The PDK used here is ASAP7 with modified .lib files: the timing, capacitance and power values were changed, while the .lef, .gds and wire RC files are unchanged. All results below are for the modified .lib, and differ from what the original PDK gives.

[config.mk]
export PLATFORM = asap7
export DESIGN_NAME = get_controller
export DESIGN_NICKNAME = d
export VERILOG_FILES = /design/src/rtl/get_controller.sv
export SDC_FILE = /design/constraint.sdc
export NUM_CORES = 1
export LEC_CHECK = 0
export BC_NLDM_LIB_FILES = /design/modified/asap7sc7p5t_AO_RVT_FF_nldm_211120.lib /design/modified/asap7sc7p5t_INVBUF_RVT_FF_nldm_220122.lib /design/modified/asap7sc7p5t_OA_RVT_FF_nldm_211120.lib /design/modified/asap7sc7p5t_SIMPLE_RVT_FF_nldm_211120.lib /design/modified/asap7sc7p5t_SEQ_RVT_FF_nldm_220123.lib
export BUFFER_PORTS_ARGS = -buffer_cell BUFx4_ASAP7_75t_R
export CAP_MARGIN = 25
export CORE_ASPECT_RATIO = 1.1
export CORE_MARGIN = 1
export CORE_UTILIZATION = 55
export CORNER = BC
export DETAILED_ROUTE_END_ITERATION = 10
export PLACE_DENSITY = 0.81
export SLEW_MARGIN = 20
export SYNTH_ARGS = -nofsm -noshare
export SYNTH_HDL_FRONTEND = slang
export SYNTH_SLANG_ARGS = --single-unit
[constraint.sdc]
# times in ps, capacitances in fF
create_clock -name clk -period 250 [get_ports clk]
set_clock_uncertainty 15 [all_clocks]
set_input_delay 25 -clock clk [delete_from_list [all_inputs] [get_ports clk]]
set_output_delay 25 -clock clk [all_outputs]
set_load 1 [all_outputs]
[src/rtl/get_controller.sv]
// Purpose: consumer-side FIFO read controller with a 2-entry skid buffer.
// Latency: en_get in cycle N, word visible on data_out in N+2; one word/cycle sustained.
// Backpressure: reads only while buffer space (held + in flight) is reserved; req_get=0 stalls after 2 strobes.
module get_controller #(
    parameter int DATA_WIDTH = 8
) (
    input  logic                  clk,
    input  logic                  rst,
    input  logic                  empty,
    output logic                  en_get,
    input  logic [DATA_WIDTH-1:0] fifo_data,
    input  logic                  req_get,
    output logic                  valid_out,
    output logic [DATA_WIDTH-1:0] data_out
);

    logic [1:0]            cnt;
    logic                  inflight;
    logic [DATA_WIDTH-1:0] head_q;
    logic [DATA_WIDTH-1:0] tail_q;
    logic                  pop;
    logic [1:0]            reserved;

    assign valid_out = (cnt != 2'd0);
    assign data_out  = head_q;
    assign pop       = valid_out && req_get;
    assign reserved  = cnt + {1'b0, inflight};

    // A pop this cycle frees a slot, so a full buffer can be refilled without a bubble.
    assign en_get = !rst && !empty && ((reserved - {1'b0, pop}) < 2'd2);

    always_ff @(posedge clk) begin
        if (rst) begin
            cnt      <= 2'd0;
            inflight <= 1'b0;
            head_q   <= '0;
            tail_q   <= '0;
        end else begin
            inflight <= en_get;

            if (inflight) begin
                if (cnt == 2'd0 || (cnt == 2'd1 && pop)) begin
                    head_q <= fifo_data;
                end else if (cnt == 2'd1) begin
                    tail_q <= fifo_data;
                end else if (pop) begin
                    head_q <= tail_q;
                    tail_q <= fifo_data;
                end
            end else if (pop && cnt == 2'd2) begin
                head_q <= tail_q;
            end

            if (inflight && !pop) begin
                cnt <= cnt + 2'd1;
            end else if (!inflight && pop) begin
                cnt <= cnt - 2'd1;
            end
        end
    end

endmodule

[asap7_excerpts/config.mk]
# Excerpt of asap7/config.mk
# The design's config.mk overrides what is set with ?=.
export DONT_USE_CELLS          = *x1p*_ASAP7* *xp*_ASAP7*
export DONT_USE_CELLS          += SDF* ICG*
export MIN_ROUTING_LAYER       ?= M2
export MIN_CLK_ROUTING_LAYER   ?= M4
export MAX_ROUTING_LAYER       ?= M7
[asap7_excerpts/tech.lef]
# Excerpt of asap7/lef/asap7_tech_1x_201209.lef
LAYER M1
  TYPE ROUTING ;
  DIRECTION VERTICAL ;
  PITCH 0.036 ;
  WIDTH 0.018 ;
END M1
LAYER M2
  TYPE ROUTING ;
  DIRECTION HORIZONTAL ;
  WIDTH 0.018 ;
  PITCH 0.045 0.036 ;
END M2
LAYER M3
  TYPE ROUTING ;
  DIRECTION VERTICAL ;
  PITCH 0.036 ;
  WIDTH 0.018 ;
END M3
LAYER M4
  TYPE ROUTING ;
  DIRECTION HORIZONTAL ;
  PITCH 0.048 ;
  WIDTH 0.024 ;
END M4
LAYER M5
  TYPE ROUTING ;
  DIRECTION VERTICAL ;
  PITCH 0.048 ;
  WIDTH 0.024 ;
END M5
LAYER M6
  TYPE ROUTING ;
  DIRECTION HORIZONTAL ;
  PITCH 0.064 ;
  WIDTH 0.032 ;
END M6
LAYER M7
  TYPE ROUTING ;
  DIRECTION VERTICAL ;
  PITCH 0.064 ;
  WIDTH 0.032 ;
  TYPE ROUTING ;
  DIRECTION VERTICAL ;
END M7
# Excerpt of asap7/lef/asap7sc7p5t_28_R_1x_220121a.lef
SITE asap7sc7p5t
  CLASS CORE ;
  SIZE 0.054 BY 0.270 ;
END asap7sc7p5t
[asap7_excerpts/setRC.tcl]
# Excerpt of asap7/setRC.tcl
# Resistance in kohm and capacitance in fF, per um of wire. Final timing uses extracted values instead.
set_layer_rc -layer M2 -resistance 4.62311E-02 -capacitance 1.84542E-01
set_layer_rc -layer M3 -resistance 3.63251E-02 -capacitance 1.53955E-01
set_layer_rc -layer M4 -resistance 2.03083E-02 -capacitance 1.89434E-01
set_layer_rc -layer M5 -resistance 1.93005E-02 -capacitance 1.71593E-01
set_layer_rc -layer M6 -resistance 1.18619E-02 -capacitance 1.76146E-01
set_layer_rc -layer M7 -resistance 1.25311E-02 -capacitance 1.47030E-01
set_wire_rc -signal -resistance 3.23151E-02 -capacitance 1.73323E-01
set_wire_rc -clock -resistance 5.13971E-02 -capacitance 1.44549E-01
[asap7_excerpts/modified/cells.lib]
/* modified .lib (not the original values) */
/* An excerpt, not the whole library; the values are the modified ones that the flow read. Cells:
   for some kinds of gate, the type with the most instances after synthesis (run 1). Some cells of
   the worst setup path after layout (run 1) are included. Delay tables are given for some arcs of
   that path, cut to the rows and columns near its slews and loads. Where several tables fit an
   arc's edges, the slowest sets its delay; tables that set no delay on this path are left out. The
   other tables are samples, cut to their first index points. All files have the units and
   conditions of the first. Everything else is left out. */
/* /design/modified/asap7sc7p5t_AO_RVT_FF_nldm_211120.lib (modified) */
library (asap7sc7p5t_AO_RVT_FF_nldm_211120) {
  delay_model : table_lookup;
  capacitive_load_unit (1,ff);
  leakage_power_unit : "1pW";
  time_unit : "1ps";
  voltage_unit : "1V";
  nom_voltage : 0.77;
  lu_table_template (delay_template_7x7_x1) {
    variable_1 : input_net_transition;
    variable_2 : total_output_net_capacitance;
  }
  power_lut_template (power_template_7x7_x1) {
    variable_1 : input_transition_time;
    variable_2 : total_output_net_capacitance;
  }
  cell (AO211x2_ASAP7_75t_R) {
    area : 0.23328;
    leakage_power () {
      value : 311.84;
    }
    pin (Y) {
      direction : output;
      function : "(A1 * A2) + (B) + (C)";
      internal_power () {
        related_pin : "C";
        when : "(!A1 * !A2 * !B)";
        rise_power (power_template_7x7_x1) {
          index_1 ("5, 10");
          index_2 ("1.44, 2.88, 5.76");
          values ( \
            "0.20408, 0.214103, 0.226468", \
            "0.192265, 0.201555, 0.213902" \
          );
        }
      }
    }
    pin (A1) {
      direction : input;
      capacitance : 0.839194;
      rise_capacitance : 0.826114;
      fall_capacitance : 0.839194;
    }
    pin (A2) {
      direction : input;
      capacitance : 0.795215;
      rise_capacitance : 0.787662;
      fall_capacitance : 0.795215;
    }
    pin (B) {
      direction : input;
      capacitance : 0.759179;
      rise_capacitance : 0.746313;
      fall_capacitance : 0.759179;
    }
    pin (C) {
      direction : input;
      capacitance : 0.793015;
      rise_capacitance : 0.793015;
      fall_capacitance : 0.791327;
    }
  }
  cell (AO221x1_ASAP7_75t_R) {
    area : 0.1458;
    pin (Y) {
      direction : output;
      function : "(A1 * A2) + (B1 * B2) + (C)";
      timing () {
        related_pin : "A1";
        timing_sense : positive_unate;
        timing_type : combinational;
        when : "(A2 * !B1 * !B2 * !C)";
        cell_rise (delay_template_7x7_x1) {
          index_1 ("10, 20, 40");
          index_2 ("1.44, 2.88");
          values ( \
            "24.0276, 28.4722", \
            "27.0816, 31.5112", \
            "32.3113, 36.7481" \
          );
        }
      }
    }
    pin (A1) {
      direction : input;
      capacitance : 0.440494;
      rise_capacitance : 0.434179;
      fall_capacitance : 0.440494;
    }
    pin (A2) {
      direction : input;
      capacitance : 0.411778;
      rise_capacitance : 0.409389;
      fall_capacitance : 0.411778;
    }
    pin (B1) {
      direction : input;
      capacitance : 0.479165;
      rise_capacitance : 0.479154;
      fall_capacitance : 0.479165;
    }
    pin (B2) {
      direction : input;
      capacitance : 0.451572;
      rise_capacitance : 0.451572;
      fall_capacitance : 0.447309;
    }
    pin (C) {
      direction : input;
      capacitance : 0.448906;
      rise_capacitance : 0.442418;
      fall_capacitance : 0.448906;
    }
  }
}
/* /design/modified/asap7sc7p5t_INVBUF_RVT_FF_nldm_220122.lib (modified) */
library (asap7sc7p5t_INVBUF_RVT_FF_nldm_211120) {
  lu_table_template (delay_template_7x7_x1) {
    variable_1 : input_net_transition;
    variable_2 : total_output_net_capacitance;
  }
  cell (BUFx3_ASAP7_75t_R) {
    area : 0.08748;
    pin (Y) {
      direction : output;
      function : "A";
      timing () {
        related_pin : "A";
        timing_sense : positive_unate;
        timing_type : combinational;
        cell_rise (delay_template_7x7_x1) {
          index_1 ("40, 80");
          index_2 ("5.76, 11.52");
          values ( \
            "26.7072, 32.6528", \
            "32.0445, 38.0127" \
          );
        }
      }
    }
    pin (A) {
      direction : input;
      capacitance : 0.582551;
      rise_capacitance : 0.582427;
      fall_capacitance : 0.582551;
    }
  }
  cell (BUFx4_ASAP7_75t_R) {
    area : 0.10206;
    pin (Y) {
      direction : output;
      function : "A";
      timing () {
        related_pin : "A";
        timing_sense : positive_unate;
        timing_type : combinational;
        cell_rise (delay_template_7x7_x1) {
          index_1 ("5, 10");
          index_2 ("2.88, 5.76");
          values ( \
            "19.9154, 22.8761", \
            "21.6371, 24.6688" \
          );
        }
      }
    }
    pin (A) {
      direction : input;
      capacitance : 0.488851;
      rise_capacitance : 0.488851;
      fall_capacitance : 0.488451;
    }
  }
  cell (BUFx6f_ASAP7_75t_R) {
    area : 0.1458;
    leakage_power () {
      value : 506.204;
    }
    pin (Y) {
      direction : output;
      function : "A";
    }
    pin (A) {
      direction : input;
      capacitance : 1.11985;
      rise_capacitance : 1.11985;
      fall_capacitance : 1.11688;
    }
  }
  cell (INVx1_ASAP7_75t_R) {
    area : 0.04374;
    leakage_power () {
      value : 92.63;
    }
    pin (Y) {
      direction : output;
      function : "!A";
      timing () {
        related_pin : "A";
        timing_sense : negative_unate;
        timing_type : combinational;
        cell_rise (delay_template_7x7_x1) {
          index_1 ("5, 10, 20");
          index_2 ("0.72, 1.44, 2.88");
          values ( \
            "5.19954, 7.1766, 11.048", \
            "6.6792, 8.86013, 12.7141", \
            "8.7732, 11.6701, 16.235" \
          );
        }
      }
    }
    pin (A) {
      direction : input;
      capacitance : 0.55381;
      rise_capacitance : 0.553779;
      fall_capacitance : 0.55381;
    }
  }
}
/* /design/modified/asap7sc7p5t_OA_RVT_FF_nldm_211120.lib (modified) */
library (asap7sc7p5t_OA_RVT_FF_nldm_211120) {
  lu_table_template (delay_template_7x7_x1) {
    variable_1 : input_net_transition;
    variable_2 : total_output_net_capacitance;
  }
  power_lut_template (power_template_7x7_x1) {
    variable_1 : input_transition_time;
    variable_2 : total_output_net_capacitance;
  }
  cell (OA211x2_ASAP7_75t_R) {
    area : 0.11664;
    leakage_power () {
      value : 159.311;
    }
    pin (Y) {
      direction : output;
      function : "(A1 * B * C) + (A2 * B * C)";
      timing () {
        related_pin : "A1";
        timing_sense : positive_unate;
        timing_type : combinational;
        cell_rise (delay_template_7x7_x1) {
          index_1 ("5, 10, 20");
          index_2 ("1.44, 2.88");
          values ( \
            "22.4564, 25.8025", \
            "24.1033, 27.3383", \
            "27.274, 30.5876" \
          );
        }
      }
      internal_power () {
        related_pin : "C";
        when : "(!A1 * A2 * B)";
        rise_power (power_template_7x7_x1) {
          index_1 ("5, 10, 20");
          index_2 ("1.44, 2.88, 5.76");
          values ( \
            "0.188659, 0.193591, 0.201182", \
            "0.18691, 0.191675, 0.199331", \
            "0.184738, 0.188764, 0.191112" \
          );
        }
      }
    }
    pin (A1) {
      direction : input;
      capacitance : 0.627753;
      rise_capacitance : 0.622501;
      fall_capacitance : 0.627753;
    }
    pin (A2) {
      direction : input;
      capacitance : 0.661686;
      rise_capacitance : 0.661278;
      fall_capacitance : 0.661686;
    }
    pin (B) {
      direction : input;
      capacitance : 0.50694;
      rise_capacitance : 0.50694;
      fall_capacitance : 0.499138;
    }
    pin (C) {
      direction : input;
      capacitance : 0.518823;
      rise_capacitance : 0.518823;
      fall_capacitance : 0.509405;
    }
  }
}
/* /design/modified/asap7sc7p5t_SIMPLE_RVT_FF_nldm_211120.lib (modified) */
library (asap7sc7p5t_SIMPLE_RVT_FF_nldm_250407) {
  lu_table_template (delay_template_7x7) {
    variable_1 : input_net_transition;
    variable_2 : total_output_net_capacitance;
  }
  cell (AND2x2_ASAP7_75t_R) {
    area : 0.08748;
    cell_leakage_power : 204.712;
    leakage_power () {
      value : 204.712;
    }
    pin (Y) {
      direction : output;
      function : "(A * B)";
    }
    pin (A) {
      direction : input;
      capacitance : 0.520285;
      rise_capacitance : 0.520285;
      fall_capacitance : 0.509897;
    }
    pin (B) {
      direction : input;
      capacitance : 0.53085;
      rise_capacitance : 0.530048;
      fall_capacitance : 0.53085;
    }
  }
  cell (AND3x1_ASAP7_75t_R) {
    area : 0.08748;
    pin (Y) {
      direction : output;
      function : "(A * B * C)";
      timing () {
        related_pin : "C";
        timing_sense : positive_unate;
        timing_type : combinational;
        cell_rise (delay_template_7x7) {
          index_1 ("20, 40, 80");
          index_2 ("0.72, 1.44");
          values ( \
            "17.6724, 20.0988", \
            "19.2786, 21.7728", \
            "21.7662, 24.3255" \
          );
        }
      }
    }
    pin (A) {
      direction : input;
      capacitance : 0.601056;
      rise_capacitance : 0.600228;
      fall_capacitance : 0.601056;
    }
    pin (B) {
      direction : input;
      capacitance : 0.563451;
      rise_capacitance : 0.563451;
      fall_capacitance : 0.553174;
    }
    pin (C) {
      direction : input;
      capacitance : 0.593784;
      rise_capacitance : 0.593784;
      fall_capacitance : 0.5828;
    }
  }
  cell (NAND2x1_ASAP7_75t_R) {
    area : 0.08748;
    cell_leakage_power : 113.916;
    leakage_power () {
      value : 113.916;
    }
    pin (Y) {
      direction : output;
      function : "(!A) + (!B)";
      timing () {
        related_pin : "A";
        timing_sense : negative_unate;
        timing_type : combinational;
        cell_rise (delay_template_7x7) {
          index_1 ("5, 10, 20");
          index_2 ("0.72, 1.44, 2.88");
          values ( \
            "8.68553, 10.9281, 15.2872", \
            "10.5213, 12.7772, 17.166", \
            "13.7696, 16.4538, 21.0157" \
          );
        }
      }
    }
    pin (A) {
      direction : input;
      capacitance : 1.13293;
      rise_capacitance : 1.13293;
      fall_capacitance : 1.09758;
    }
    pin (B) {
      direction : input;
      capacitance : 1.13458;
      rise_capacitance : 1.13289;
      fall_capacitance : 1.13458;
    }
  }
  cell (NOR2x1_ASAP7_75t_R) {
    area : 0.08748;
    cell_leakage_power : 94.9569;
    leakage_power () {
      value : 94.9569;
    }
    pin (Y) {
      direction : output;
      function : "(!A * !B)";
      timing () {
        related_pin : "A";
        timing_sense : negative_unate;
        timing_type : combinational;
        cell_rise (delay_template_7x7) {
          index_1 ("5, 10");
          index_2 ("0.72, 1.44");
          values ( \
            "11.1204, 14.2165", \
            "13.1178, 16.3128" \
          );
        }
      }
    }
    pin (A) {
      direction : input;
      capacitance : 1.01318;
      rise_capacitance : 0.979058;
      fall_capacitance : 1.01318;
    }
    pin (B) {
      direction : input;
      capacitance : 1.0269;
      rise_capacitance : 1.0269;
      fall_capacitance : 1.02507;
    }
  }
  cell (OR4x1_ASAP7_75t_R) {
    area : 0.10206;
    cell_leakage_power : 176.188;
    leakage_power () {
      value : 176.188;
    }
    pin (Y) {
      direction : output;
      function : "(A) + (B) + (C) + (D)";
      timing () {
        related_pin : "A";
        timing_sense : positive_unate;
        timing_type : combinational;
        cell_rise (delay_template_7x7) {
          index_1 ("5, 10");
          index_2 ("0.72, 1.44, 2.88");
          values ( \
            "11.4788, 13.8488, 18.2937", \
            "13.1189, 15.4918, 19.9497" \
          );
        }
      }
    }
    pin (A) {
      direction : input;
      capacitance : 0.624084;
      rise_capacitance : 0.624084;
      fall_capacitance : 0.622611;
    }
    pin (B) {
      direction : input;
      capacitance : 0.582963;
      rise_capacitance : 0.572037;
      fall_capacitance : 0.582963;
    }
    pin (C) {
      direction : input;
      capacitance : 0.581717;
      rise_capacitance : 0.569683;
      fall_capacitance : 0.581717;
    }
    pin (D) {
      direction : input;
      capacitance : 0.598921;
      rise_capacitance : 0.585836;
      fall_capacitance : 0.598921;
    }
  }
  cell (XNOR2x2_ASAP7_75t_R) {
    area : 0.16038;
    cell_leakage_power : 245.44;
    leakage_power () {
      value : 245.44;
    }
    pin (Y) {
      direction : output;
      function : "(A * B) + (!A * !B)";
      timing () {
        related_pin : "A";
        timing_sense : non_unate;
        timing_type : combinational;
        cell_rise (delay_template_7x7) {
          index_1 ("5, 10, 20");
          index_2 ("1.44, 2.88");
          values ( \
            "25.5044, 28.2933", \
            "26.9256, 29.7211", \
            "29.4129, 32.2048" \
          );
        }
      }
    }
    pin (A) {
      direction : input;
      capacitance : 0.974016;
      rise_capacitance : 0.968247;
      fall_capacitance : 0.974016;
    }
    pin (B) {
      direction : input;
      capacitance : 0.912906;
      rise_capacitance : 0.912906;
      fall_capacitance : 0.826395;
    }
  }
}
/* /design/modified/asap7sc7p5t_SEQ_RVT_FF_nldm_220123.lib (modified) */
library (asap7sc7p5t_SEQ_RVT_FF_nldm_220123) {
  lu_table_template (delay_template_7x7) {
    variable_1 : input_net_transition;
    variable_2 : total_output_net_capacitance;
  }
  power_lut_template (passive_power_template_7x1) {
    variable_1 : input_transition_time;
  }
  cell (DFFHQNx1_ASAP7_75t_R) {
    area : 0.2916;
    leakage_power () {
      value : 242.624;
    }
    pin (QN) {
      direction : output;
      function : "IQN";
      timing () {
        related_pin : "CLK";
        timing_sense : non_unate;
        timing_type : rising_edge;
        cell_rise (delay_template_7x7) {
          index_1 ("20, 40, 80");
          index_2 ("1.44, 2.88, 5.76, 11.52");
          values ( \
            "52.768, 59.7385, 71.4097, 91.8346", \
            "57.5192, 64.4873, 76.1571, 96.5818", \
            "63.6936, 70.663, 82.3346, 102.746" \
          );
        }
      }
    }
    pin (CLK) {
      direction : input;
      capacitance : 0.438488;
      rise_capacitance : 0.434657;
      fall_capacitance : 0.438488;
      internal_power () {
        when : "(!D * !QN)";
        fall_power (passive_power_template_7x1) {
          index_1 ("5, 10, 20");
          values ( \
            "0.715339, 0.709565, 0.704426" \
          );
        }
      }
    }
    pin (D) {
      direction : input;
      capacitance : 0.521934;
      rise_capacitance : 0.521934;
      fall_capacitance : 0.520175;
    }
    ff (IQN,IQNN) {
      clocked_on : "CLK";
      next_state : "!D";
    }
  }
}
# results with the modified .lib
* Word-level counts from Yosys, hierarchy flattened *
Index checks and enable logic that the tools add are counted.

operators by class
  $add $sub $neg = 4
  order comparisons = 1
  equality and inequality tests = 4
  mux-type cells = 9
  bitwise gates (word level) = 1
  reduce and logical (&&, ||, !) cells = 19

operators with widths
  kind                   number
  $mux W8                7
  $reduce_bool A2 Y1     4
  $logic_and A1 B1 Y1    7
  $reduce_and A3 Y1      2
  $logic_not A1 Y1       4
  $mux W2                2
  $ne A3 B1 Y1 const B   1
  $ne A3 B2 Y1 const B   1
  $add A2 B1 Y2          1
  $add A2 B1 Y2 const B  1
  $eq A2 B1 Y1 const B   1
  $eq A2 B2 Y1 const B   1
  $logic_not A2 Y1       1
  $lt A2 B2 Y1 const B   1
  $sub A2 B1 Y2          1
  $sub A2 B1 Y2 const B  1
  $logic_or A1 B1 Y1     1
  $not A1 Y1             1

storage, ports and cells
  register bits after elaboration = 19

* Depth between registers and ports, before layout *
Gate-level depths: netlist (run 1).

  depth after elaboration = 6
  mapped depth = 6

* Worst setup path after synthesis (run 1) *
OpenSTA, ideal clock, no wires.

  path type = flip-flop to flip-flop
  start = reg cnt[1]
  end = reg tail_q[0]
  data arrival time = 164.7 ps
  data required time = 215.4 ps
  setup slack = 50.7 ps
  stages on the path, launching flop included = 7
  buffers on the path = 2
  period minus slack after synthesis = 199.3 ps
  path through = DFFHQNx1 BUFx6f INVx6 OR3x1 BUFx6f AOI21x1 OA211x2

on the way
  longest elaborated chain between the ends = 6
  elaborated cells on any way between the ends = 10
  those cells by class = eq/ne (1); mux (1); bitwise (1); reduce/logical (7)

ends and longest elaborated chain
  element                      RTL line  RTL
  from (decl)                  17        logic [1:0] cnt;
  from (signal assigned)       55        cnt <= cnt + 2'd1;
  from (signal assigned)       57        cnt <= cnt - 2'd1;
  $reduce_bool A2 Y1           24        assign valid_out = (cnt != 2'd0);
  $logic_and A1 B1 Y1          26        assign pop = valid_out && req_get;
  $logic_and A1 B1 Y1          42        if (cnt == 2'd0 || (cnt == 2'd1 && pop)) begin
  $logic_or A1 B1 Y1           42
  $not A1 Y1 (no line)         -
  $reduce_and A3 Y1 (no line)  -
  to (signal assigned)         45        tail_q <= fifo_data;
  to (signal assigned)         48        tail_q <= fifo_data;
  to (decl)                    20        logic [DATA_WIDTH-1:0] tail_q;

Several ways; a longest one is shown, not always the timed one.
A chain may end at the register's enable or synchronous reset.

* Worst setup path after layout (run 1) *
  start = reg inflight
  end = out en_get

on the way
  longest elaborated chain between the ends = 4

ends and longest elaborated chain
  element                 RTL line  RTL
  from (decl)             18        logic inflight;
  from (signal assigned)  39        inflight <= en_get;
  $add A2 B1 Y2           27        assign reserved = cnt + {1'b0, inflight};
  $sub A2 B1 Y2           30        assign en_get = !rst && !empty && ((reserved - {1'b0, pop}) < 2'd2);
  $lt A2 B2 Y1            30
  $logic_and A1 B1 Y1     30
  to (decl)               10        output logic en_get,

No other way between the ends.

* The excerpt's cells in the synthesized netlist (run 1) *
cells by type
  library cell      number  area (µm²)
  DFFHQNx1          19      5.540
  INVx1             19      0.831
  OA211x2           16      1.866
  AND2x2            10      0.875
  AO211x2           8       1.866
  OR4x1             8       0.816
  BUFx6f            4       0.583
  AND3x1            3       0.262
  NAND2x1           3       0.262
  NOR2x1            2       0.175
  XNOR2x2           1       0.160
  AO221x1           1       0.146
  BUFx3             1       0.087
  other types (10)  21      2.187
  all cells         116     15.659

* Cell delays on the worst setup path of the routed design (run 1) *
Extracted parasitics: loads include the wires, and delays are computed at the effective capacitance, not at the whole load.

launch
  path type = flip-flop to output port
  clock arrival at the launching flip-flop = 35.5 ps

arc by arc
  library cell  timing arc  transitions   input wire delay (ps)  input slew (ps)  fanout  load capacitance (fF)  cell delay (ps)
  DFFHQNx1      CLK to QN   rise to rise  0.0                    23.5             6       5.46                   70.8
  BUFx3         A to Y      rise to rise  0.4                    53.0             7       5.79                   28.2
  AO221x1       A1 to Y     rise to rise  0.4                    17.9             3       2.79                   30.4
  AND3x1        C to Y      rise to rise  0.3                    22.0             1       0.54                   17.2
  BUFx4         A to Y      rise to rise  0.0                    8.9              1       1.18                   19.5

at the end point
  data arrival time = 202.9 ps
  data required time = 210.0 ps
  setup slack = 7.1 ps

# results with the modified .lib
==> metrics.yaml, run 1 <==
status: "complete, no violations"
grt_setup_unrepaired: "no"
insertion_delay_ps: 35
clock_tree.buffer_depth: 2
finalPower_w: 0.000217
cp_cell_sequence: "BUFx3 -> AO221x1 -> AND3x1 -> BUFx4"
fillers: 149
fin_util_pct: 71.2
placedCellCount: 173
seq_area_um2: 5.55
cts_buffers: 3
timing.final.ws_setup_ps: 7.07
multi_input_area_um2: 8.28
synthDistinctLibCells: 23
setup-tns-final_ps: 0
reg2reg_slack_ps: 23
crit_path_top_delay_cell: "DFFHQNx1"
fmax_mhz: 4120
layout_common_cells: "BUFx4 (21), INVx1 (19), DFFHQNx1 (18)"
r2r_start: "cnt[0]"
first_iter_violations: 12
cp.required_ps: 210
syn_area_per_cell_um2: 0.135
syn_area_um2: 15.7
antennaDiodeCount: 0
grt_max_degree: 20
crit_path_start: "inflight"
cts_tree: "built"
grt_first_pass_wirelength_um: 485
crit_type: "reg2out"
post_drt_via_cell_ratio: 6.28
synthToLayoutAreaGrowth_pct: 23.3
final_common_cell: "BUFx4"
antenna_left: 0
hold_violations: 0
max-slew-margin-rel_pct: 69.5
routedWlPerCell_um: 1.54
gp_congestion: 0.475
layout.nets: 157
die_x_um: 7.09
htreeDepth: 1
leakage_nw: 24.4
worstReg2RegEnd: "data_out[0]"
irDropWorstVdd_mv: 4.54
grt_pass1_vias: 1133
p_per_area_nw_per_um2: 11200
routed_wl_um: 283
die_h_um: 7.60
min_from: "empty"
start_util_pct: 57.7
layout-drive-gt1-share_pct: 59.0
syn-num-nets: 128
fp-row-count: 20
slew_viol_final: 0
cts.sinks: 19
layout.cells.non_filler: 184
dr.pass1.iters: 2
min_path_type: "in2reg"
critical_path.endpoint_type: "output pin"
tightest_slew_ps: 97.5
ff2ff_path_depth: 6
setup_viol: 0
pre_cts_slack_ps: 19.2
io_buffer_count: 21
period_minus_slack_ps: 243
vias: 1155
maxCapViolCount: 0
grt_overflow: 0
core_um2: 27.1
synth.yosys.warnings: 1
start_kind: "flip-flop"
clk_pin_slew_ps: 23
min_to: "inflight"
grt_usage_pct: 6.96
holdPathStages: 4
ys_seq_elements: 19
ios: 22
dp_hpwl_um: 207
critPathMaxFanout: 7
slowest_delay_ps: 71
syn_inst: 116
dieArea_um2: 53.8
cts_root_buf: "BUFx2"
arrival_ps: 203
min_period_over_period_pct: 97.2
ys_seq_area_share_pct: 35.4
drc: 0
-- registers in the layout, summed over array words and instances (netlist names) --
register,cells
data_out,8
tail_q,8
cnt,2
inflight,1
-- through the flow --
stage,area [µm²],hold slack [ps]
2_1_floorplan,15.7,7.12
3_3_place_gp,18.4,28.4
3_5_place_dp,18.4,28.9
4_1_cts,19.3,1.23
5_1_grt,19.3,1.36
6_report,19.3,2.20
-- layout make-up --
type	count	area share, %
Timing Repair Buffer	32	15.9
Multi-Input combinational cell	69	42.9
Inverter	20	4.91
Tap cell	40	6.04
Clock buffer	4	1.51
Sequential cell	19	28.8
-- synthesized netlist by cell type (all sizes together) --
| cell type | number | area [µm²] |
|---|---|---|
| OR4 | 8 | 0.816 |
| OAI22 | 1 | 0.146 |
| AND2 | 10 | 0.875 |
| NAND2 | 3 | 0.262 |
| OA211 | 16 | 1.87 |
| OR2 | 1 | 0.0875 |
| DFFHQN | 19 | 5.54 |
| AOI21 | 2 | 0.233 |
| XNOR2 | 1 | 0.160 |
| AND3 | 3 | 0.262 |
| AO221 | 1 | 0.146 |
| NOR2 | 3 | 0.321 |
| INV | 20 | 0.948 |
| AO21 | 1 | 0.0875 |
| AO211 | 8 | 1.87 |
| OA22 | 1 | 0.146 |
| BUF | 8 | 0.889 |
| OR3 | 1 | 0.0875 |
| OA21 | 9 | 0.919 |
-- how the worst max path moves through the flow --
stage               cells after the start     endpoint  slack (ps)
detailed placement                      4  data_out[7]          19
global route                            4       en_get        0.08
finish                                  4       en_get           7
global placement                        4  data_out[4]          26
floorplan                               6    tail_q[0]          51
CTS                                     4       en_get           7
-- worst max-delay path: cells and delay by family, from the launching register on --
family,cells,cell delay (ps)
AO/OA/AOI/OAI,1,30
buffers and inverters,2,48
flip-flops,1,71
AND/OR/NAND/NOR,1,17
-- power by group --
part           leakage [nW]  switching, W  internal (W)
clock                 0.337     0.0000314     0.0000233
sequential             5.09    0.00000159      0.000116
combinational          18.9     0.0000195     0.0000249
-- logic make-up (layout without fill, tap and decap cells) --
group,count (synthesis),count (layout),synth area share (%)
AOI/OAI and AO/OA,39,39,34.5
and+or+nand+nor,29,29,17.3
buffers and inverters,28,56,11.7
DFF,19,19,35.4
xor gates and xnor gates,1,1,1.02
-- routing by layer --
metal	vias to the layer above	wire length [µm]	part of all wire, %	track usage (%)
M7	-	0	0	0
M6	0	0	0	0
M5	0	14	4.9	3.05
M4	16	25	8.8	1.95
M3	75	139	49	14.0
M2	602	104	37	15.0
M1	462	-	-	-
-- repair_timing --
item	4_1_cts	5_1_grt
endpoints found under the hold margin	2	0
setup buffers	4	0
hold buffers	3	0
resized for setup	1	0
endpoints found under the setup margin	1	0
(Power assumes the default switching activity.)
==> inputs of run 2 (changes only) <==
--- a/config.mk
+++ b/config.mk
@@ -5,6 +5,7 @@
 export SDC_FILE = /design/constraint.sdc
 export NUM_CORES = 1
 export LEC_CHECK = 0
+export ABC_AREA = 1
 export BC_NLDM_LIB_FILES = /design/modified/asap7sc7p5t_AO_RVT_FF_nldm_211120.lib /design/modified/asap7sc7p5t_INVBUF_RVT_FF_nldm_220122.lib /design/modified/asap7sc7p5t_OA_RVT_FF_nldm_211120.lib /design/modified/asap7sc7p5t_SIMPLE_RVT_FF_nldm_211120.lib /design/modified/asap7sc7p5t_SEQ_RVT_FF_nldm_220123.lib
 export BUFFER_PORTS_ARGS = -buffer_cell BUFx4_ASAP7_75t_R
 export CAP_MARGIN = 25
@@ -13,7 +14,7 @@
 export CORE_UTILIZATION = 55
 export CORNER = BC
 export DETAILED_ROUTE_END_ITERATION = 10
-export PLACE_DENSITY = 0.81
+export PLACE_DENSITY = 0.8
 export SLEW_MARGIN = 20
 export SYNTH_ARGS = -nofsm -noshare
 export SYNTH_HDL_FRONTEND = slang
# results with the modified .lib
==> metrics.yaml, run 2 <==
cts_root_buf: "BUFx2"  # unchanged
seqPwrFrac_pct: 47.0  # was 54.4%
first_iter_violations: 12  # unchanged
critical_path.endpoint_type: "output pin"  # unchanged
timing.final.ws_setup_ps: 7.63  # was 7.07 ps
irDropWorstVdd_mv: 6.58  # was 4.54 mV
p_switching_w: 0.0000811  # was 0.0000525 W
layout_common_cells: "AOI21x1 (30), INVx1 (27), BUFx4 (21)"  # was BUFx4 (21), INVx1 (19), DFFHQNx1 (18)
final_common_cell: "AOI21x1"  # was BUFx4
path_common_cell: "AOI21x1"
hold_violations: 0  # unchanged
clk_pin_slew_ps: 24  # was 23 ps
core_um2: 29.7  # was 27.1 µm²
crit_path_top_delay_cell: "DFFHQNx2"  # was DFFHQNx1
clock_tree.buffer_depth: 2  # unchanged
slowest_delay_ps: 62  # was 71 ps
synthToLayoutAreaGrowth_pct: 28.4  # was 23.3%
cts.sinks: 19  # unchanged
status: "complete, no violations"  # unchanged
gp_congestion: 0.478  # was 0.475
vias: 1203  # was 1,155
synthArstFlopShare_pct: 0  # unchanged
critPathMaxFanout: 4  # was 7
setup-tns-final_ps: 0  # unchanged
insertion_delay_ps: 36  # was 35 ps
drc: 0  # unchanged
critPathTopFamily: "flip-flops"  # unchanged
dieArea_um2: 56.8  # was 53.8 µm²
cts_buffers: 3  # unchanged
syn_area_per_cell_um2: 0.126  # was 0.135 µm²
layout-drive-gt1-share_pct: 33.1  # was 59.0%
antennaDiodeCount: 0  # unchanged
leakage_nw: 24.2  # was 24.4 nW
finalPower_w: 0.000268  # was 0.000217 W
fmax_mhz: 4130  # was 4120 MHz
maxCapViolCount: 0  # unchanged
ys.flop_type: "DFFHQNx1"  # unchanged
yosysTopAreaCell: "DFFHQNx1"  # unchanged
post_drt_via_cell_ratio: 5.54  # was 6.28
syn-num-nets: 146  # was 128
routed_wl_um: 275  # was 283 µm
fp-row-count: 21  # was 20
grt_first_pass_wirelength_um: 487  # was 485 µm
p_int_w: 0.000187  # was 0.000165 W
start_kind: "flip-flop"  # unchanged
synth_area_leaders: "DFFHQNx1 (33%), AOI21x1 (21%), NAND3x1 (9.5%), INVx1 (7.0%), OAI21x1 (6.2%)"  # was DFFHQNx1 (35%), AO211x2 (12%), OA211x2 (12%), OA21x2 (5.9%), AND2x2 (5.6%)
max-slew-margin-rel_pct: 71.7  # was 69.5%
p_per_area_nw_per_um2: 12400  # was 11,200 nW/µm²
cp_cell_sequence: "BUFx6f -> NAND2x2 -> AOI21x1 -> NAND2x1 -> AOI21x1 -> INVx1 -> AOI21x1 -> BUFx4"  # was BUFx3 -> AO221x1 -> AND3x1 -> BUFx4
period_minus_slack_ps: 242  # was 243 ps
min_path_type: "in2reg"  # unchanged
clock_power_share_pct: 20.7  # was 25.2%
ios: 22  # unchanged
start_util_pct: 56.7  # was 57.7%
routedWlPerCell_um: 1.27  # was 1.54 µm
tightest_slew_ps: 90.5  # was 97.5 ps
grt_overflow: 0  # unchanged
yosys-top-cells-count: "AOI21x1 (30), INVx1 (27), DFFHQNx1 (19)"  # was DFFHQNx1 (19), INVx1 (19), OA211x2 (16)
htreeDepth: 1  # unchanged
synth_top_area_share_pct: 32.9  # was 35.4%
antenna_left: 0  # unchanged
critPathBufInv: 3  # was 2
dp_hpwl_um: 215  # was 207 µm
io_buffer_count: 21  # unchanged
synthDistinctLibCells: 22  # was 23
grt_pass1_vias: 1192  # was 1,133
switching_share_pct: 30.3  # was 24.2%
cp.required_ps: 210  # about the same
die_h_um: 7.81  # was 7.60 µm
setup_viol: 0  # unchanged
min_period_over_period_pct: 96.9  # was 97.2%
combPwrFrac_pct: 32.3  # was 20.5%
ys_seq_elements: 19  # unchanged
dr.pass1.iters: 2  # unchanged
ys_seq_area_share_pct: 32.9  # was 35.4%
crit_type: "reg2out"  # unchanged
placedCellCount: 195  # was 173
layout.cells.non_filler: 217  # was 184
pre_cts_slack_ps: 32.4  # was 19.2 ps
syn_inst: 134  # was 116
layout.nets: 188  # was 157
slew_viol_final: 0  # unchanged
arrival_ps: 202  # was 203 ps
die_x_um: 7.28  # was 7.09 µm
syn_area_um2: 16.9  # was 15.7 µm²
synth.yosys.warnings: 1  # unchanged
synth.most_common_cell: "AOI21x1"
grt_usage_pct: 6.68  # was 6.96%
grt_max_degree: 17  # was 20
cts_tree: "built"  # unchanged
## run 2: changes by cell type in the layout (fill, tap and decap cells not counted), sizes merged, moves of 3 or more
cell	change
AO21	+8
AO211	-8
NAND2	+8
OA211	-16
AND2	-9
OA21	-8
OR4	-8
AND3	-3
AOI21	+28
BUF	+12
OAI21	+9
INV	+10
NAND3	+10
## run 2: layout make-up
cell class,instances,area (µm²)
Multi-Input combinational cell,78,9.08
Fill cell,168,8.06
Sequential cell,19,5.57
Timing Repair Buffer,44,4.05
Inverter,30,1.41
Tap cell,42,1.22
Clock buffer,4,0.292
## run 2: worst paths after layout
| check | startpoint | endpoint | slack (ps) | cells past startpoint |
|---|---|---|---|---|
| setup / recovery | cnt[1] | en_get | 8 | 8 |
| hold / removal | rst | tail_q[3] | 1 | 3 |
| setup reg to reg | cnt[1] | tail_q[0] | 38 | 7 |
| hold reg to reg | tail_q[5] | tail_q[5] | 38 | 2 |
## run 2: worst min-delay path: stages
cell and delay [ps]:
BUFx2 11, BUFx4 25, AOI21x1 7
## run 2: layer usage
metal	GRT usage, %	routed length, µm	vias to the layer above
M7	0	0	-
M6	0	0	0
M5	2.82	15	0
M4	2.03	17	19
M3	14.5	144	44
M2	13.2	98	625
M1	-	-	515
## run 2: per-stage QoR
stage | area [µm²] | utilization, % | hold WS [ps]
after global placement | 19.8 | 66.8 | 30.2
final | 21.6 | 72.9 | 1.28
after CTS | 21.1 | 70.9 | 1.27
after floorplan | 16.9 | - | 12.9
after global routing | 21.6 | 72.9 | 1.24
after detailed placement | 19.8 | 66.8 | 31.0
## run 2: repair_timing
action | in CTS | in global routing
resized for setup | 2 | 0
setup buffers | 1 | 6
gates cloned | 0 | 0
setup endpoints to repair | 1 | 1
endpoints found under the hold margin | 19 | 0
hold buffers | 11 | 0
pin swaps | 0 | 1
## run 2: logic make-up (layout without fill, tap and decap cells)
family / count (synthesis) / count (layout) / share of synthesized area (%)
AOI/OAI and AO/OA: 52 / 52 / 35.6
buffers and inverters: 37 / 78 / 13.2
and+or+nand+nor: 26 / 26 / 18.3
DFF: 19 / 19 / 32.9
## run 2: power by group through the flow
stage / clock (W) / sequential, W / combinational (W)
after floorplan: 0 / 0.000128 / 0.0000575
after global routing: 0.0000587 / 0.000126 / 0.0000909
after detailed placement: 0 / 0.000131 / 0.0000764
after global placement: 0 / 0.000131 / 0.0000754
final: 0.0000554 / 0.000126 / 0.0000865
after CTS: 0.0000557 / 0.000126 / 0.0000804
==> inputs of run 3 (changes only) <==
--- a/config.mk
+++ b/config.mk
@@ -11,10 +11,11 @@
 export CAP_MARGIN = 25
 export CORE_ASPECT_RATIO = 1.1
 export CORE_MARGIN = 1
-export CORE_UTILIZATION = 55
+export CORE_UTILIZATION = 40
 export CORNER = BC
 export DETAILED_ROUTE_END_ITERATION = 10
-export PLACE_DENSITY = 0.8
+export PLACE_DENSITY = 0.63
+export RECOVER_POWER = 25
 export SLEW_MARGIN = 20
 export SYNTH_ARGS = -nofsm -noshare
 export SYNTH_HDL_FRONTEND = slang
==> constraint.sdc (replaced) <==
# times in ps, capacitances in fF
create_clock -name clk -period 270 [get_ports clk]
set_clock_uncertainty 15 [all_clocks]
set_input_delay 27 -clock clk [delete_from_list [all_inputs] [get_ports clk]]
set_output_delay 27 -clock clk [all_outputs]
set_load 1 [all_outputs]
# results with the modified .lib
==> metrics.yaml, run 3 (same netlist as run 2, synthesis figures left out) <==
start_kind: "flip-flop"  # unchanged
period_minus_slack_ps: 255
antenna_left: 0  # unchanged
slowest_delay_ps: 71  # was 62 ps
critPathBufInv: 4  # was 3
start_util_pct: 42.3  # was 56.7%
io_buffer_count: 21  # unchanged
layout-drive-gt1-share_pct: 28.0  # was 33.1%
combPwrFrac_pct: 30.0  # was 32.3%
routed_wl_um: 262  # was 275 µm
arrival_ps: 213  # was 202 ps
ff2ff_path_depth: 5  # was 7
grt_first_pass_wirelength_um: 465  # was 487 µm
min_period_over_period_pct: 94.5
finalInstanceArea_um2: 20.8  # was 21.6 µm²
critPathMaxFanout: 6  # was 4
crit_path_top_delay_cell: "DFFHQNx2"  # unchanged
r2r_start: "cnt[1]"  # unchanged
tightest_slew_ps: 116  # was 90.5 ps
cts_tree: "built"  # unchanged
slew_viol_final: 0  # unchanged
htreeDepth: 1  # unchanged
min_path_type: "in2reg"  # unchanged
hold_violations: 0  # unchanged
final_common_cell: "AOI21x1"  # unchanged
cp.required_ps: 228  # was 210 ps
gp_congestion: 0.475  # was 0.478
placedCellCount: 198  # was 195
maxCapViolCount: 0  # unchanged
grt_usage_pct: 5.02  # was 6.68%
gr-max-usage-layer: "M3"  # unchanged
cp_cell_sequence: "INVx1 -> AND4x1 -> INVx1 -> AOI21x1 -> INVx1 -> AOI21x1 -> BUFx4"  # was BUFx6f -> NAND2x2 -> AOI21x1 -> NAND2x1 -> AOI21x1 -> INVx1 -> AOI21x1 -> BUFx4
m4_usage_pct: 0.976  # was 2.03%
cts.sinks: 19  # unchanged
dieArea_um2: 72.1  # was 56.8 µm²
irDropWorstVdd_mv: 2.31  # was 6.58 mV
fillers: 235  # was 168
die_x_um: 8.19  # was 7.28 µm
path_depth: 7  # was 8
fmax_mhz: 3920
reg2reg_slack_ps: 37  # was 38 ps
post_drt_via_cell_ratio: 5.14  # was 5.54
finalPower_w: 0.000238  # was 0.000268 W
status: "complete, no violations"  # unchanged
critical_path.endpoint_type: "output pin"  # unchanged
p_int_w: 0.000166  # was 0.000187 W
dr_wl_m3_um: 129  # was 144 µm
seqPwrFrac_pct: 49.0  # was 47.0%
core_um2: 39.9  # was 29.7 µm²
antennaDiodeCount: 0  # unchanged
leakage_nw: 21.7  # was 24.2 nW
dp_hpwl_um: 211  # was 215 µm
m3_usage_pct: 10.3  # was 14.5%
dr.pass1.iters: 2  # unchanged
routedWlPerCell_um: 1.24  # was 1.27 µm
insertion_delay_ps: 35  # was 36 ps
critPathTopFamily: "flip-flops"  # unchanged
clock_power_share_pct: 21.0  # was 20.7%
first_iter_violations: 12  # unchanged
setup-tns-final_ps: 0  # unchanged
wl_m2_um: 100  # was 98 µm
grt_pass1_vias: 1127  # was 1,192
p_switching_w: 0.0000722  # was 0.0000811 W
layout.nets: 177  # was 188
holdPathStages: 3  # unchanged
ios: 22  # unchanged
cts_root_buf: "BUFx2"  # unchanged
switching_share_pct: 30.3  # about the same
setup_viol: 0  # unchanged
p_per_area_nw_per_um2: 11500  # was 12,400 nW/µm²
placed_area_um2: 19.8  # about the same
min_from: "rst"  # unchanged
grt_overflow: 0  # unchanged
crit_type: "reg2out"  # unchanged
worstReg2RegEnd: "tail_q[6]"  # was tail_q[0]
layout.cells.non_filler: 212  # was 217
fp-row-count: 24  # was 21
grt_max_degree: 17  # unchanged
m4_wirelength_um: 17  # unchanged
clk_pin_slew_ps: 23  # was 24 ps
fin_util_pct: 52.1  # was 72.9%
clock_tree.buffer_depth: 2  # unchanged
cts_buffers: 3  # unchanged
vias: 1089  # was 1,203
grt_setup_unrepaired: "no"
grt.m2_usage_pct: 10.3  # was 13.2%
path_common_cell: "INVx1"  # was AOI21x1
drc: 0  # unchanged
synthToLayoutAreaGrowth_pct: 23.4  # was 28.4%
max-slew-margin-rel_pct: 63.7  # was 71.7%
layout_common_cells: "AOI21x1 (30), INVx1 (27), BUFx4 (21)"  # unchanged
min_to: "tail_q[7]"  # was tail_q[3]
die_h_um: 8.81  # was 7.81 µm
[run 3: changes by cell type in the layout (fill, tap and decap cells not counted), sizes merged]
cell	before	now
BUF	48	37
[run 3: worst reg2reg max path, stage by stage (launching register included)]
cell and delay [ps]:
DFFHQNx2 71, INVx1 24, OA21x2 24, INVx1 44, AO21x1 35, AOI21x1 9
[run 3: metal layers]
| layer | share of wire, % | up-vias |
|---|---|---|
| M7 | 0 | - |
| M6 | 0 | 0 |
| M5 | 5.3 | 0 |
| M4 | 6.5 | 12 |
| M3 | 49 | 33 |
| M2 | 38 | 551 |
| M1 | - | 493 |
[run 3: how the worst max path moves through the flow]
| stage | startpoint | to | slack, ps |
|---|---|---|---|
| 2_1_floorplan | cnt[1] | tail_q[4] | 75 |
| 3_3_place_gp | cnt[1] | tail_q[7] | 38 |
| 3_5_place_dp | cnt[1] | tail_q[3] | 34 |
| 4_1_cts | cnt[1] | en_get | 8 |
| 5_1_grt | cnt[1] | en_get | 6 |
| 6_report | cnt[1] | en_get | 15 |
[run 3: layout make-up]
| class | count | area [µm²] | area share, % |
|---|---|---|---|
| repair buffers | 33 | 3.05 | 14.7 |
| inverters | 30 | 1.41 | 6.80 |
| clock buffers | 4 | 0.292 | 1.40 |
| multi-input cells | 78 | 9.08 | 43.7 |
| well taps | 48 | 1.40 | 6.73 |
| flip-flops and latches | 19 | 5.55 | 26.7 |
[run 3: what timing repair did]
action	CTS	global route
setup endpoints to repair	0	1
hold buffers	10	0
setup buffers	0	0
hold endpoints to repair	19	0
gates resized for setup	0	1
[run 3: per-stage QoR]
step,setup WS [ps],hold slack [ps]
2_1_floorplan,75.4,14.9
3_3_place_gp,38.1,32.9
3_5_place_dp,34.4,32.5
4_1_cts,8.36,2.49
5_1_grt,5.77,3.64
6_report,14.8,3.79
[run 3: power groups by stage]
stage	Sequential [W]	Clock, W	Combinational (W)
after floorplan	0.000119	0	0.0000533
after global placement	0.000121	0	0.0000686
after detailed placement	0.000121	0	0.0000692
after CTS	0.000117	0.0000518	0.0000726
after global routing	0.000117	0.0000541	0.0000756
final	0.000117	0.0000499	0.0000715
